$ cat config.mk
export PLATFORM = ihp-sg13g2
export DESIGN_NAME = torus_fifo_router_flat
export DESIGN_NICKNAME = d
export VERILOG_FILES = /design/src/rtl/torus_fifo_router_pkg.sv /design/src/rtl/torus_fifo_router_if.sv /design/src/rtl/torus_fifo_router_in_fifo.sv /design/src/rtl/torus_fifo_router.sv /design/src/flat_wrapper.sv
export SDC_FILE = /design/constraint.sdc
export NUM_CORES = 1
export LEC_CHECK = 0
export BUFFER_PORTS_ARGS = -buffer_cell sg13g2_buf_1
export CAP_MARGIN = 5
export CORE_MARGIN = 18
export CORE_UTILIZATION = 61
export DETAILED_ROUTE_END_ITERATION = 10
export PLACE_DENSITY = 0.91
export SKIP_CTS_REPAIR_TIMING = 1
export SLEW_MARGIN = 20
export SYNTH_ARGS = -nofsm -noshare
export SYNTH_HDL_FRONTEND = slang
export SYNTH_SLANG_ARGS = --single-unit
$ cat constraint.sdc
create_clock -name clk -period 4.9 [get_ports clk]
set_clock_uncertainty 0.05 [all_clocks]
set_input_delay 1.47 -clock clk [delete_from_list [all_inputs] [get_ports clk]]
set_output_delay 1.47 -clock clk [all_outputs]
set_load 0.005 [all_outputs]
$ cat src/rtl/torus_fifo_router_pkg.sv
// Shared definitions for the torus router: port numbering, direction
// encodings, flit width and the round-robin index helper.
package torus_fifo_router_pkg;

  localparam int NUM_PORTS = 5;

  typedef enum logic [2:0] {
    PORT_PE = 3'd0,
    PORT_N  = 3'd1,
    PORT_S  = 3'd2,
    PORT_E  = 3'd3,
    PORT_W  = 3'd4
  } port_e;

  function automatic int flit_width(input int data_width, input int addr_width);
    return data_width + 2 * addr_width;
  endfunction

  // (base + off) mod 5, both operands in 0..4
  function automatic logic [2:0] rr_idx(input logic [2:0] base, input logic [2:0] off);
    logic [3:0] s;
    s = {1'b0, base} + {1'b0, off};
    if (s >= 4'd5) s = s - 4'd5;
    return s[2:0];
  endfunction

endpackage

$ cat src/rtl/torus_fifo_router_if.sv
// Flit handshake bundle for all five router ports; port p occupies bit p
// of the vectors and slice [p*FLIT_W +: FLIT_W] of the data buses.
interface torus_fifo_router_if
  import torus_fifo_router_pkg::*;
#(
  parameter int FLIT_W = 20
);
  logic [NUM_PORTS-1:0]        i_valid;
  logic [NUM_PORTS*FLIT_W-1:0] i_data;
  logic [NUM_PORTS-1:0]        i_ready;
  logic [NUM_PORTS-1:0]        o_valid;
  logic [NUM_PORTS*FLIT_W-1:0] o_data;
  logic [NUM_PORTS-1:0]        o_ready;

  modport master (output i_valid, i_data, o_ready, input i_ready, o_valid, o_data);
  modport slave  (input i_valid, i_data, o_ready, output i_ready, o_valid, o_data);
endinterface

$ cat src/rtl/torus_fifo_router_in_fifo.sv
// First-word-fall-through input buffer: a pushed word becomes visible at
// head on the cycle after the push edge.
module router_in_fifo #(
  parameter int WIDTH = 20,
  parameter int DEPTH = 4
) (
  input  logic             clk,
  input  logic             rst,
  input  logic             push,
  input  logic [WIDTH-1:0] push_data,
  input  logic             pop,
  output logic [WIDTH-1:0] head,
  output logic             empty,
  output logic             full
);
  localparam int PW = $clog2(DEPTH);

  logic [WIDTH-1:0] mem [DEPTH];
  logic [PW-1:0]    wr_ptr;
  logic [PW-1:0]    rd_ptr;
  logic [PW:0]      count;
  logic             do_push;
  logic             do_pop;

  assign empty   = (count == '0);
  assign full    = (count == (PW+1)'(DEPTH));
  assign do_push = push & ~full;
  assign do_pop  = pop & ~empty;
  assign head    = mem[rd_ptr];

  always_ff @(posedge clk or posedge rst) begin
    if (rst) begin
      wr_ptr <= '0;
      rd_ptr <= '0;
      count  <= '0;
    end else begin
      if (do_push) wr_ptr <= wr_ptr + 1'b1;
      if (do_pop)  rd_ptr <= rd_ptr + 1'b1;
      count <= count + {{PW{1'b0}}, do_push} - {{PW{1'b0}}, do_pop};
    end
  end

  always_ff @(posedge clk) begin
    if (do_push) mem[wr_ptr] <= push_data;
  end
endmodule

$ cat src/rtl/torus_fifo_router.sv
// Five-port torus router: per-input FWFT FIFOs, dimension-order X-then-Y
// routing with shortest wrap direction, round-robin arbitration per output.
module torus_fifo_router
  import torus_fifo_router_pkg::*;
#(
  parameter int DATA_WIDTH = 16,
  parameter int ADDR_WIDTH = 2,
  parameter int MESH_SIZE  = 4,
  parameter int X_cord     = 0,
  parameter int Y_cord     = 0,
  parameter int FIFO_DEPTH = 4
) (
  input logic                 clk,
  input logic                 rst,
  torus_fifo_router_if.slave  bus
);
  localparam int FLIT_W = flit_width(DATA_WIDTH, ADDR_WIDTH);
  localparam logic [ADDR_WIDTH:0] MESH_L = (ADDR_WIDTH+1)'(MESH_SIZE);
  localparam logic [ADDR_WIDTH:0] X_L    = (ADDR_WIDTH+1)'(X_cord);
  localparam logic [ADDR_WIDTH:0] Y_L    = (ADDR_WIDTH+1)'(Y_cord);

  logic [FLIT_W-1:0]    head      [NUM_PORTS];
  logic [2:0]           route     [NUM_PORTS];
  logic [NUM_PORTS-1:0] empty;
  logic [NUM_PORTS-1:0] full;
  logic [NUM_PORTS-1:0] bad;
  logic [NUM_PORTS-1:0] pop;
  logic [NUM_PORTS-1:0] gnt_valid;
  logic [2:0]           gnt_src   [NUM_PORTS];
  logic [2:0]           ptr       [NUM_PORTS];
  logic [NUM_PORTS-1:0] o_valid_q;
  logic [FLIT_W-1:0]    o_data_q  [NUM_PORTS];
  logic                 bad_pop;
  logic                 err;

  assign bus.i_ready = ~full;
  assign bus.o_valid = o_valid_q;

  for (genvar p = 0; p < NUM_PORTS; p++) begin : g_port
    logic [ADDR_WIDTH-1:0] dest_x;
    logic [ADDR_WIDTH-1:0] dest_y;
    logic [ADDR_WIDTH:0]   dx;
    logic [ADDR_WIDTH:0]   dy;
    logic                  bad_l;
    logic [2:0]            route_l;

    router_in_fifo #(.WIDTH(FLIT_W), .DEPTH(FIFO_DEPTH)) u_fifo (
      .clk       (clk),
      .rst       (rst),
      .push      (bus.i_valid[p]),
      .push_data (bus.i_data[p*FLIT_W +: FLIT_W]),
      .pop       (pop[p]),
      .head      (head[p]),
      .empty     (empty[p]),
      .full      (full[p])
    );

    assign dest_x = head[p][DATA_WIDTH +: ADDR_WIDTH];
    assign dest_y = head[p][DATA_WIDTH+ADDR_WIDTH +: ADDR_WIDTH];

    // Offsets are taken mod MESH_SIZE; 2*d <= MESH_SIZE selects the positive
    // direction, so the even-size tie also goes E/S.
    always_comb begin
      bad_l   = ({1'b0, dest_x} >= MESH_L) || ({1'b0, dest_y} >= MESH_L);
      dx      = {1'b0, dest_x} + MESH_L - X_L;
      if (dx >= MESH_L) dx = dx - MESH_L;
      dy      = {1'b0, dest_y} + MESH_L - Y_L;
      if (dy >= MESH_L) dy = dy - MESH_L;
      route_l = PORT_PE;
      if (!bad_l) begin
        if (dx != '0)
          route_l = ({dx, 1'b0} <= {1'b0, MESH_L}) ? PORT_E : PORT_W;
        else if (dy != '0)
          route_l = ({dy, 1'b0} <= {1'b0, MESH_L}) ? PORT_S : PORT_N;
      end
    end

    assign bad[p]   = bad_l;
    assign route[p] = route_l;
    assign bus.o_data[p*FLIT_W +: FLIT_W] = o_data_q[p];
  end

  // Each head requests a single output, so at most one grant pops a FIFO.
  always_comb begin
    logic [2:0] idx;
    idx     = '0;
    pop     = '0;
    bad_pop = 1'b0;
    for (int o = 0; o < NUM_PORTS; o++) begin
      gnt_valid[o] = 1'b0;
      gnt_src[o]   = '0;
      if (!o_valid_q[o] || bus.o_ready[o]) begin
        for (int k = 0; k < NUM_PORTS; k++) begin
          idx = rr_idx(ptr[o], 3'(k));
          if (!gnt_valid[o] && !empty[idx] && route[idx] == 3'(o)) begin
            gnt_valid[o] = 1'b1;
            gnt_src[o]   = idx;
          end
        end
      end
      if (gnt_valid[o]) begin
        pop[gnt_src[o]] = 1'b1;
        bad_pop         = bad_pop | bad[gnt_src[o]];
      end
    end
  end

  always_ff @(posedge clk or posedge rst) begin
    if (rst) begin
      o_valid_q <= '0;
      err       <= 1'b0;
      for (int o = 0; o < NUM_PORTS; o++) begin
        o_data_q[o] <= '0;
        ptr[o]      <= '0;
      end
    end else begin
      err <= err | bad_pop;
      for (int o = 0; o < NUM_PORTS; o++) begin
        if (gnt_valid[o]) begin
          o_valid_q[o] <= 1'b1;
          o_data_q[o]  <= head[gnt_src[o]];
          ptr[o]       <= rr_idx(gnt_src[o], 3'd1);
        end else if (bus.o_ready[o]) begin
          o_valid_q[o] <= 1'b0;
        end
      end
    end
  end
endmodule
$ cat src/flat_wrapper.sv
// flat-port wrapper written by rule: the top's interface ports become plain ports
module torus_fifo_router_flat import torus_fifo_router_pkg::*;
#(
  parameter int DATA_WIDTH = 16,
  parameter int ADDR_WIDTH = 2,
  parameter int MESH_SIZE  = 4,
  parameter int X_cord     = 0,
  parameter int Y_cord     = 0,
  parameter int FIFO_DEPTH = 4
)
  (clk, rst, bus_i_valid, bus_i_data, bus_o_ready, bus_i_ready, bus_o_valid, bus_o_data);
  torus_fifo_router_if bus_i ();
  input logic clk;
  input logic rst;
  input wire logic [$bits(bus_i.i_valid)-1:0] bus_i_valid;
  input wire logic [$bits(bus_i.i_data)-1:0] bus_i_data;
  input wire logic [$bits(bus_i.o_ready)-1:0] bus_o_ready;
  output wire logic [$bits(bus_i.i_ready)-1:0] bus_i_ready;
  output wire logic [$bits(bus_i.o_valid)-1:0] bus_o_valid;
  output wire logic [$bits(bus_i.o_data)-1:0] bus_o_data;
  assign bus_i.i_valid = bus_i_valid;
  assign bus_i.i_data = bus_i_data;
  assign bus_i.o_ready = bus_o_ready;
  assign bus_i_ready = bus_i.i_ready;
  assign bus_o_valid = bus_i.o_valid;
  assign bus_o_data = bus_i.o_data;
  torus_fifo_router #(.DATA_WIDTH(DATA_WIDTH), .ADDR_WIDTH(ADDR_WIDTH), .MESH_SIZE(MESH_SIZE), .X_cord(X_cord), .Y_cord(Y_cord), .FIFO_DEPTH(FIFO_DEPTH)) u_core (.clk(clk), .rst(rst), .bus(bus_i));
endmodule
==> results of run 1 <==
cell usage in the layout, fill, tap and decap left out, drive strengths merged, types with 91 or more instances in the layout:
cell	n
buf	587
dfrbpq	555
mux2	551
tiehi	400
nand2	197
nor2	176
a21oi	171
o21ai	145
a22oi	108
mux4	107
a221oi	103
inv	91
worst max-delay path, delay by kind of cell (launching register included):
family          cells  cell delay [ns]
compound gates      6             1.31
xor+xnor            1             0.17
flops               1             0.26
buf+inv             4             1.03
mux                 1             0.47
simple gates        4             0.80
metrics by stage:
| step | area [µm²] | utilization [%] | setup slack (ns) | cells | hold slack (ns) |
|---|---|---|---|---|---|
| 2_1_floorplan | 63500 | - | 0.533 | 3651 | 0.213 |
| 3_3_place_gp | 62900 | 63.7 | 1.12 | 3671 | 0.212 |
| 3_5_place_dp | 62900 | 63.7 | 0.973 | 3671 | 0.214 |
| 4_1_cts | 67300 | 68.2 | 0.880 | 3769 | 0.221 |
| 5_1_grt | 67300 | 68.2 | 0.560 | 3769 | 0.225 |
| 6_report | 67300 | 68.2 | 0.667 | 3769 | 0.218 |
cell type report:
type                       instances  area share [%]
multi-input combinational       2136            42.7
sequential                       555            40.4
clock buffer                      98            6.60
timing repair buffer             489            5.27
tie                              400            4.31
inverter                          91           0.738
sequential cells by signal, indices dropped and copies added (netlist names):
name,flops
u_core.bus.o_data,100
u_core.bus.o_valid,5
u_core.g_port.u_fifo.count,15
u_core.g_port.u_fifo.mem,400
u_core.g_port.u_fifo.rd_ptr,10
u_core.g_port.u_fifo.wr_ptr,10
u_core.ptr,15
per-layer routing:
metal / wire (µm) / part of all wire (%)
Metal2: 68600 / 42
Metal3: 66700 / 41
Metal4: 23200 / 14
Metal5: 4020 / 2.5
worst paths after layout:
check | start | to | slack, ns | cells past startpoint
worst max-delay path | u_core.g_port[0].u_fifo.rd_ptr[0]$_DFFE_PP0P_ | u_core.bus.o_data[42]$_DFFE_PP0P_ | 0.67 | 16
min in group asynchronous | rst | u_core.bus.o_data[29]$_DFFE_PP0P_ | 1.57 | 2
worst min register to register | u_core.bus.o_data[57]$_DFFE_PP0P_ | u_core.bus.o_data[57]$_DFFE_PP0P_ | 0.22 | 1
worst max register to register | u_core.g_port[0].u_fifo.rd_ptr[0]$_DFFE_PP0P_ | u_core.bus.o_data[42]$_DFFE_PP0P_ | 0.67 | 16
max in group asynchronous | rst | u_core.bus.o_data[98]$_DFFE_PP0P_ | 2.27 | 6
worst min-delay path | u_core.bus.o_data[57]$_DFFE_PP0P_ | u_core.bus.o_data[57]$_DFFE_PP0P_ | 0.22 | 1
cell families after synthesis:
kind of cell,Yosys count
other,1
and+or+nand+nor,823
muxes,658
buffers and inverters,560
xor gates and xnor gates,64
AOI/OAI and AO/OA,591
DFF,555
==> results.sh, run 1 <==
export IMPL_root_buffer="buf_16"
export IMPL_grt_overflow_total=0
export IMPL_die_x_um=351
export IMPL_violations="fanout limit"
export IMPL_drt_first_pass_iters=8
export IMPL_critPathLaunchType="flip-flop"
export IMPL_well_tap_count=0
export IMPL_cts_tree="done"
export IMPL_core_area_um2=98800
export IMPL_cp_max_fo=8
export IMPL_min_delay_path_class="reg -> reg"
export IMPL_clk_latency_ns=0.34
export IMPL_slew_headroom_pct=69.1
export IMPL_initial_core_util_pct=61.4
export IMPL_grt_usage_pct=16.7
export IMPL_place_gp_congestion=0.620
export IMPL_synth_comb_area_leader="multiplexers"
export IMPL_wl_per_cell_um=43.1
export IMPL_drive_gt1_share_pct=3.24
export IMPL_critPathKind="reg -> reg"
export IMPL_avgSynthCellArea_um2=18.6
export IMPL_grt_max_degree=17
export IMPL_drv_fanout=1
export IMPL_synth_common_cells="dfrbpq_1, mux2_1, buf_1"
export IMPL_setup_tns_ns=0
export IMPL_areaGrowthSynthToFinish_pct=11.0
export IMPL_ant_nets=0
export IMPL_setup_violations=0
export IMPL_n_antenna_cell=0
export IMPL_yosys_area_share_simple_pct=12.2
export IMPL_synth_largest_area_cell="dfrbpq_1"
export IMPL_cp_cell_sequence="buf_1, mux4_1, xor2_1, a21oi_1, nor4_1, a22oi_1, and2_1, nand4_1, a221oi_1, o21ai_1, nor2b_1, buf_1, buf_1, buf_1, a221oi_1, a22oi_1"
export IMPL_synth_seq_cells=555
export IMPL_fin_crit_sh_pct=86.4
export IMPL_synth_cell_types=39
export IMPL_synthXorXnorAreaFrac_pct=1.53
export IMPL_slowest_stage="mux4_1"
export IMPL_maxCapViolCount=0
export IMPL_fin_crit_ns=4.23
export IMPL_syn_inst=3252
export IMPL_use_metal4_pct=4.30
export IMPL_slowest_delay_ns=0.47
export IMPL_worst_pin_slew_ns=0.775
export IMPL_syn_cell_area_um2=60600
export IMPL_cp_arrival_ns=4.38
export IMPL_use_metal3_pct=25.0
export IMPL_grt_antenna_before_repair=0
export IMPL_initialDrtViolationCount=3808
export IMPL_metal2_usage_pct=38.2
export IMPL_grt_pass1_wl_um=235000
export IMPL_yosysMostFrequentCell="dfrbpq_1"
export IMPL_rsz0062_at_grt="false"
export IMPL_ys_warn_count=1
export IMPL_drc_errors=0
export IMPL_cts_made_buffers=87
export IMPL_busiest_layer="Metal2"
export IMPL_fmax_ghz=0.236
export IMPL_io_buffers=221
export IMPL_nFillCells=3923
export IMPL_viasPerCell=7.94
export IMPL_crit_top_cell="buf_1"
export IMPL_maxSlewViolCount=0
export IMPL_synthFlopType="dfrbpq_1"
export IMPL_grt_pass1_vias=28808
export IMPL_nets=3872
export IMPL_seqCellArea_um2=27200
export IMPL_synth_compound_area_share_pct=10.5
export IMPL_synth_top_cell_area_share_pct=44.8
export IMPL_finalHoldViolCount=0
export IMPL_die_h_um=351
export IMPL_io_pins=222
export IMPL_yosysSeqAreaShare_pct=44.8
export IMPL_hpwlAfterDp_um=114000
export IMPL_dieArea_um2=123000
export IMPL_vias=29915
export IMPL_wl_um=162000
export IMPL_rows=83
export IMPL_cp_data_required_time_ns=5.04
export IMPL_muxShareOfSynthArea_pct=23.2
export IMPL_multi_input_area_um2=28800
export IMPL_cp_end_kind="flip-flop"
export IMPL_clk_transition_reported_paths_ns=0.03
export IMPL_status="finished with violations"
export IMPL_cts_sinks=555
export IMPL_clockBufferDepth=3
export IMPL_ys_top_cells_by_area="dfrbpq_1, mux2_1, mux4_1, buf_1, a21oi_1"
export IMPL_ctsHtreeMaxLevel=4
Power of run 1 is not shown: default switching activity piles up to over one toggle a cycle in this logic, so the estimate is an artifact.
==> inputs of run 2 (changes only) <==
--- a/config.mk
+++ b/config.mk
@@ -7,10 +7,11 @@
 export LEC_CHECK = 0
 export BUFFER_PORTS_ARGS = -buffer_cell sg13g2_buf_1
 export CAP_MARGIN = 5
-export CORE_MARGIN = 18
+export CORE_MARGIN = 30
 export CORE_UTILIZATION = 61
 export DETAILED_ROUTE_END_ITERATION = 10
 export PLACE_DENSITY = 0.91
+export RECOVER_POWER = 25
 export SKIP_CTS_REPAIR_TIMING = 1
 export SLEW_MARGIN = 20
 export SYNTH_ARGS = -nofsm -noshare
==> run 2 against run 1 <==
  * Non-clock buffer count fell by 2
  * The flow still finishes with violations (fanout limit)
  * Critical path type unchanged
  * Largest cell class unchanged
  * Via count rose by 0.53%
  * Cell count barely moved
==> results.sh, run 2 (same netlist as run 1, synthesis figures left out) <==
export IMPL_slew_headroom_pct=66.4
export IMPL_dr_wl_metal3_um=65100
export IMPL_fin_crit_sh_pct=88.2
export IMPL_maxSlewViolCount=0
export IMPL_clk_transition_reported_paths_ns=0.03
export IMPL_drive_gt1_share_pct=3.21
export IMPL_grt_pass1_wl_um=238000
export IMPL_rr_worst_depth=15
export IMPL_drc_errors=0
export IMPL_slowest_delay_ns=0.57
export IMPL_seqCellArea_um2=27200
export IMPL_min_delay_path_class="reg -> reg"
export IMPL_cp_cell_sequence="buf_1, buf_1, mux4_1, xor2_1, o21ai_1, o21ai_1, nor2b_2, nand4_1, and4_1, a221oi_1, nor2_1, nor4_1, buf_1, mux2_1, mux2_1"
export IMPL_rows=83
export IMPL_wl_metal4_um=24600
export IMPL_io_buffers=221
export IMPL_grt_antenna_before_repair=0
export IMPL_clk_latency_ns=0.34
export IMPL_grt_pass1_vias=28535
export IMPL_root_buffer="buf_16"
export IMPL_grt_max_degree=17
export IMPL_die_h_um=375
export IMPL_reg2reg_to="u_core.g_port[4].u_fifo.count[1]$_DFF_PP0_"
export IMPL_clockBufferDepth=3
export IMPL_finalHoldViolCount=0
export IMPL_ant_nets=0
export IMPL_layout_common_cells="dfrbpq_1, mux2_1, buf_1, tiehi, nand2_1"
export IMPL_core_area_um2=98800
export IMPL_grt_usage_pct=14.7
export IMPL_die_x_um=375
export IMPL_rsz0062_at_grt="false"
export IMPL_areaGrowthSynthToFinish_pct=11.0
export IMPL_cts_tree="done"
export IMPL_wl_um=167000
export IMPL_cp_arrival_ns=4.48
export IMPL_largest_reg_flops=400
export IMPL_critPathLaunch="u_core.g_port[1].u_fifo.rd_ptr[0]$_DFFE_PP0P_"
export IMPL_worst_pin_slew_ns=0.844
export IMPL_ctsHtreeMaxLevel=4
export IMPL_setup_violations=0
export IMPL_hpwlAfterDp_um=119000
export IMPL_nFillCells=3943
export IMPL_nets=3870
export IMPL_slowest_stage="a221oi_1"
export IMPL_io_pins=222
export IMPL_drt_first_pass_iters=5
export IMPL_cp_end_kind="flip-flop"
export IMPL_status="finished with violations"
export IMPL_fin_crit_ns=4.32
export IMPL_well_tap_count=0
export IMPL_cp_data_required_time_ns=5.06
export IMPL_n_antenna_cell=0
export IMPL_critPathLaunchType="flip-flop"
export IMPL_cts_sinks=555
export IMPL_setup_tns_ns=0
export IMPL_critPathCapture="u_core.g_port[4].u_fifo.count[1]$_DFF_PP0_"
export IMPL_layoutNonFillerInstCount=3767
export IMPL_violations="fanout limit"
export IMPL_dieArea_um2=141000
export IMPL_placedCellCount=3669
export IMPL_initial_core_util_pct=61.4
export IMPL_fmax_ghz=0.231
export IMPL_vias=30074
export IMPL_cp_max_fo=8
export IMPL_wl_per_cell_um=44.3
export IMPL_regToRegSetupSlack_ns=0.58
export IMPL_r2r_start="u_core.g_port[1].u_fifo.rd_ptr[0]$_DFFE_PP0P_"
export IMPL_critPathKind="reg -> reg"
export IMPL_cts_made_buffers=87
export IMPL_multi_input_area_um2=28800
export IMPL_viasPerCell=7.98
export IMPL_mostFrequentLayoutCell="dfrbpq_1"
export IMPL_crit_top_cell="buf_1"
export IMPL_grt_overflow_total=0
export IMPL_initialDrtViolationCount=3690
export IMPL_regMostFlops="u_core.g_port.u_fifo.mem"
export IMPL_metal2_length_um=73500
export IMPL_maxCapViolCount=0
export IMPL_place_gp_congestion=0.665
export IMPL_drv_fanout=1
==> run 2: per-layer routing <==
layer / share of wire, % / vias up / global-route usage, %
Metal5: 2.2 / - / 0.750
Metal4: 15 / 325 / 4.13
Metal3: 39 / 2941 / 20.7
Metal2: 44 / 14074 / 35.2
Metal1: - / 12734 / -
==> run 2: worst min path at each step <==
| stage | cells past startpoint | slack, ns | endpoint | start |
|---|---|---|---|---|
| 2_1_floorplan | 1 | 0.21 | u_core.bus.o_data[16]$_DFFE_PP0P_ | u_core.bus.o_data[16]$_DFFE_PP0P_ |
| 3_3_place_gp | 1 | 0.21 | u_core.bus.o_data[19]$_DFFE_PP0P_ | u_core.bus.o_data[19]$_DFFE_PP0P_ |
| 3_5_place_dp | 1 | 0.21 | u_core.bus.o_data[19]$_DFFE_PP0P_ | u_core.bus.o_data[19]$_DFFE_PP0P_ |
| 4_1_cts | 1 | 0.22 | u_core.bus.o_data[16]$_DFFE_PP0P_ | u_core.bus.o_data[16]$_DFFE_PP0P_ |
| 5_1_grt | 1 | 0.23 | u_core.bus.o_data[19]$_DFFE_PP0P_ | u_core.bus.o_data[19]$_DFFE_PP0P_ |
| 6_report | 1 | 0.22 | u_core.bus.o_data[37]$_DFFE_PP0P_ | u_core.bus.o_data[37]$_DFFE_PP0P_ |
==> run 2: through the flow <==
| step | setup slack (ns) | instance area [µm²] | hold WS, ns | util (%) |
|---|---|---|---|---|
| finish | 0.580 | 67300 | 0.222 | 68.2 |
| global route | 0.461 | 67300 | 0.227 | 68.2 |
| CTS | 0.747 | 67300 | 0.223 | 68.2 |
| detailed placement | 0.870 | 62900 | 0.214 | 63.7 |
| global placement | 1.02 | 62900 | 0.212 | 63.7 |
| floorplan | 0.533 | 63500 | 0.213 | - |
==> run 2: area by class of cell <==
cell class / instances / area share [%]
Inverter: 91 / 0.738
Timing Repair Buffer: 487 / 5.25
Multi-Input combinational cell: 2136 / 42.7
Sequential cell: 555 / 40.4
Tie cell: 400 / 4.31
Clock buffer: 98 / 6.60
==> run 2: worst max-delay path: cells and delay by family, from the launching register on <==
kind                      cells  cell delay [ns]
buffers and inverters         3             0.91
DFF                           1             0.27
muxes                         3             0.79
xor gates and xnor gates      1             0.25
AOI/OAI and AO/OA             3             0.77
and+or+nand+nor               5             1.15
Power of run 2 is left out for the same reason.
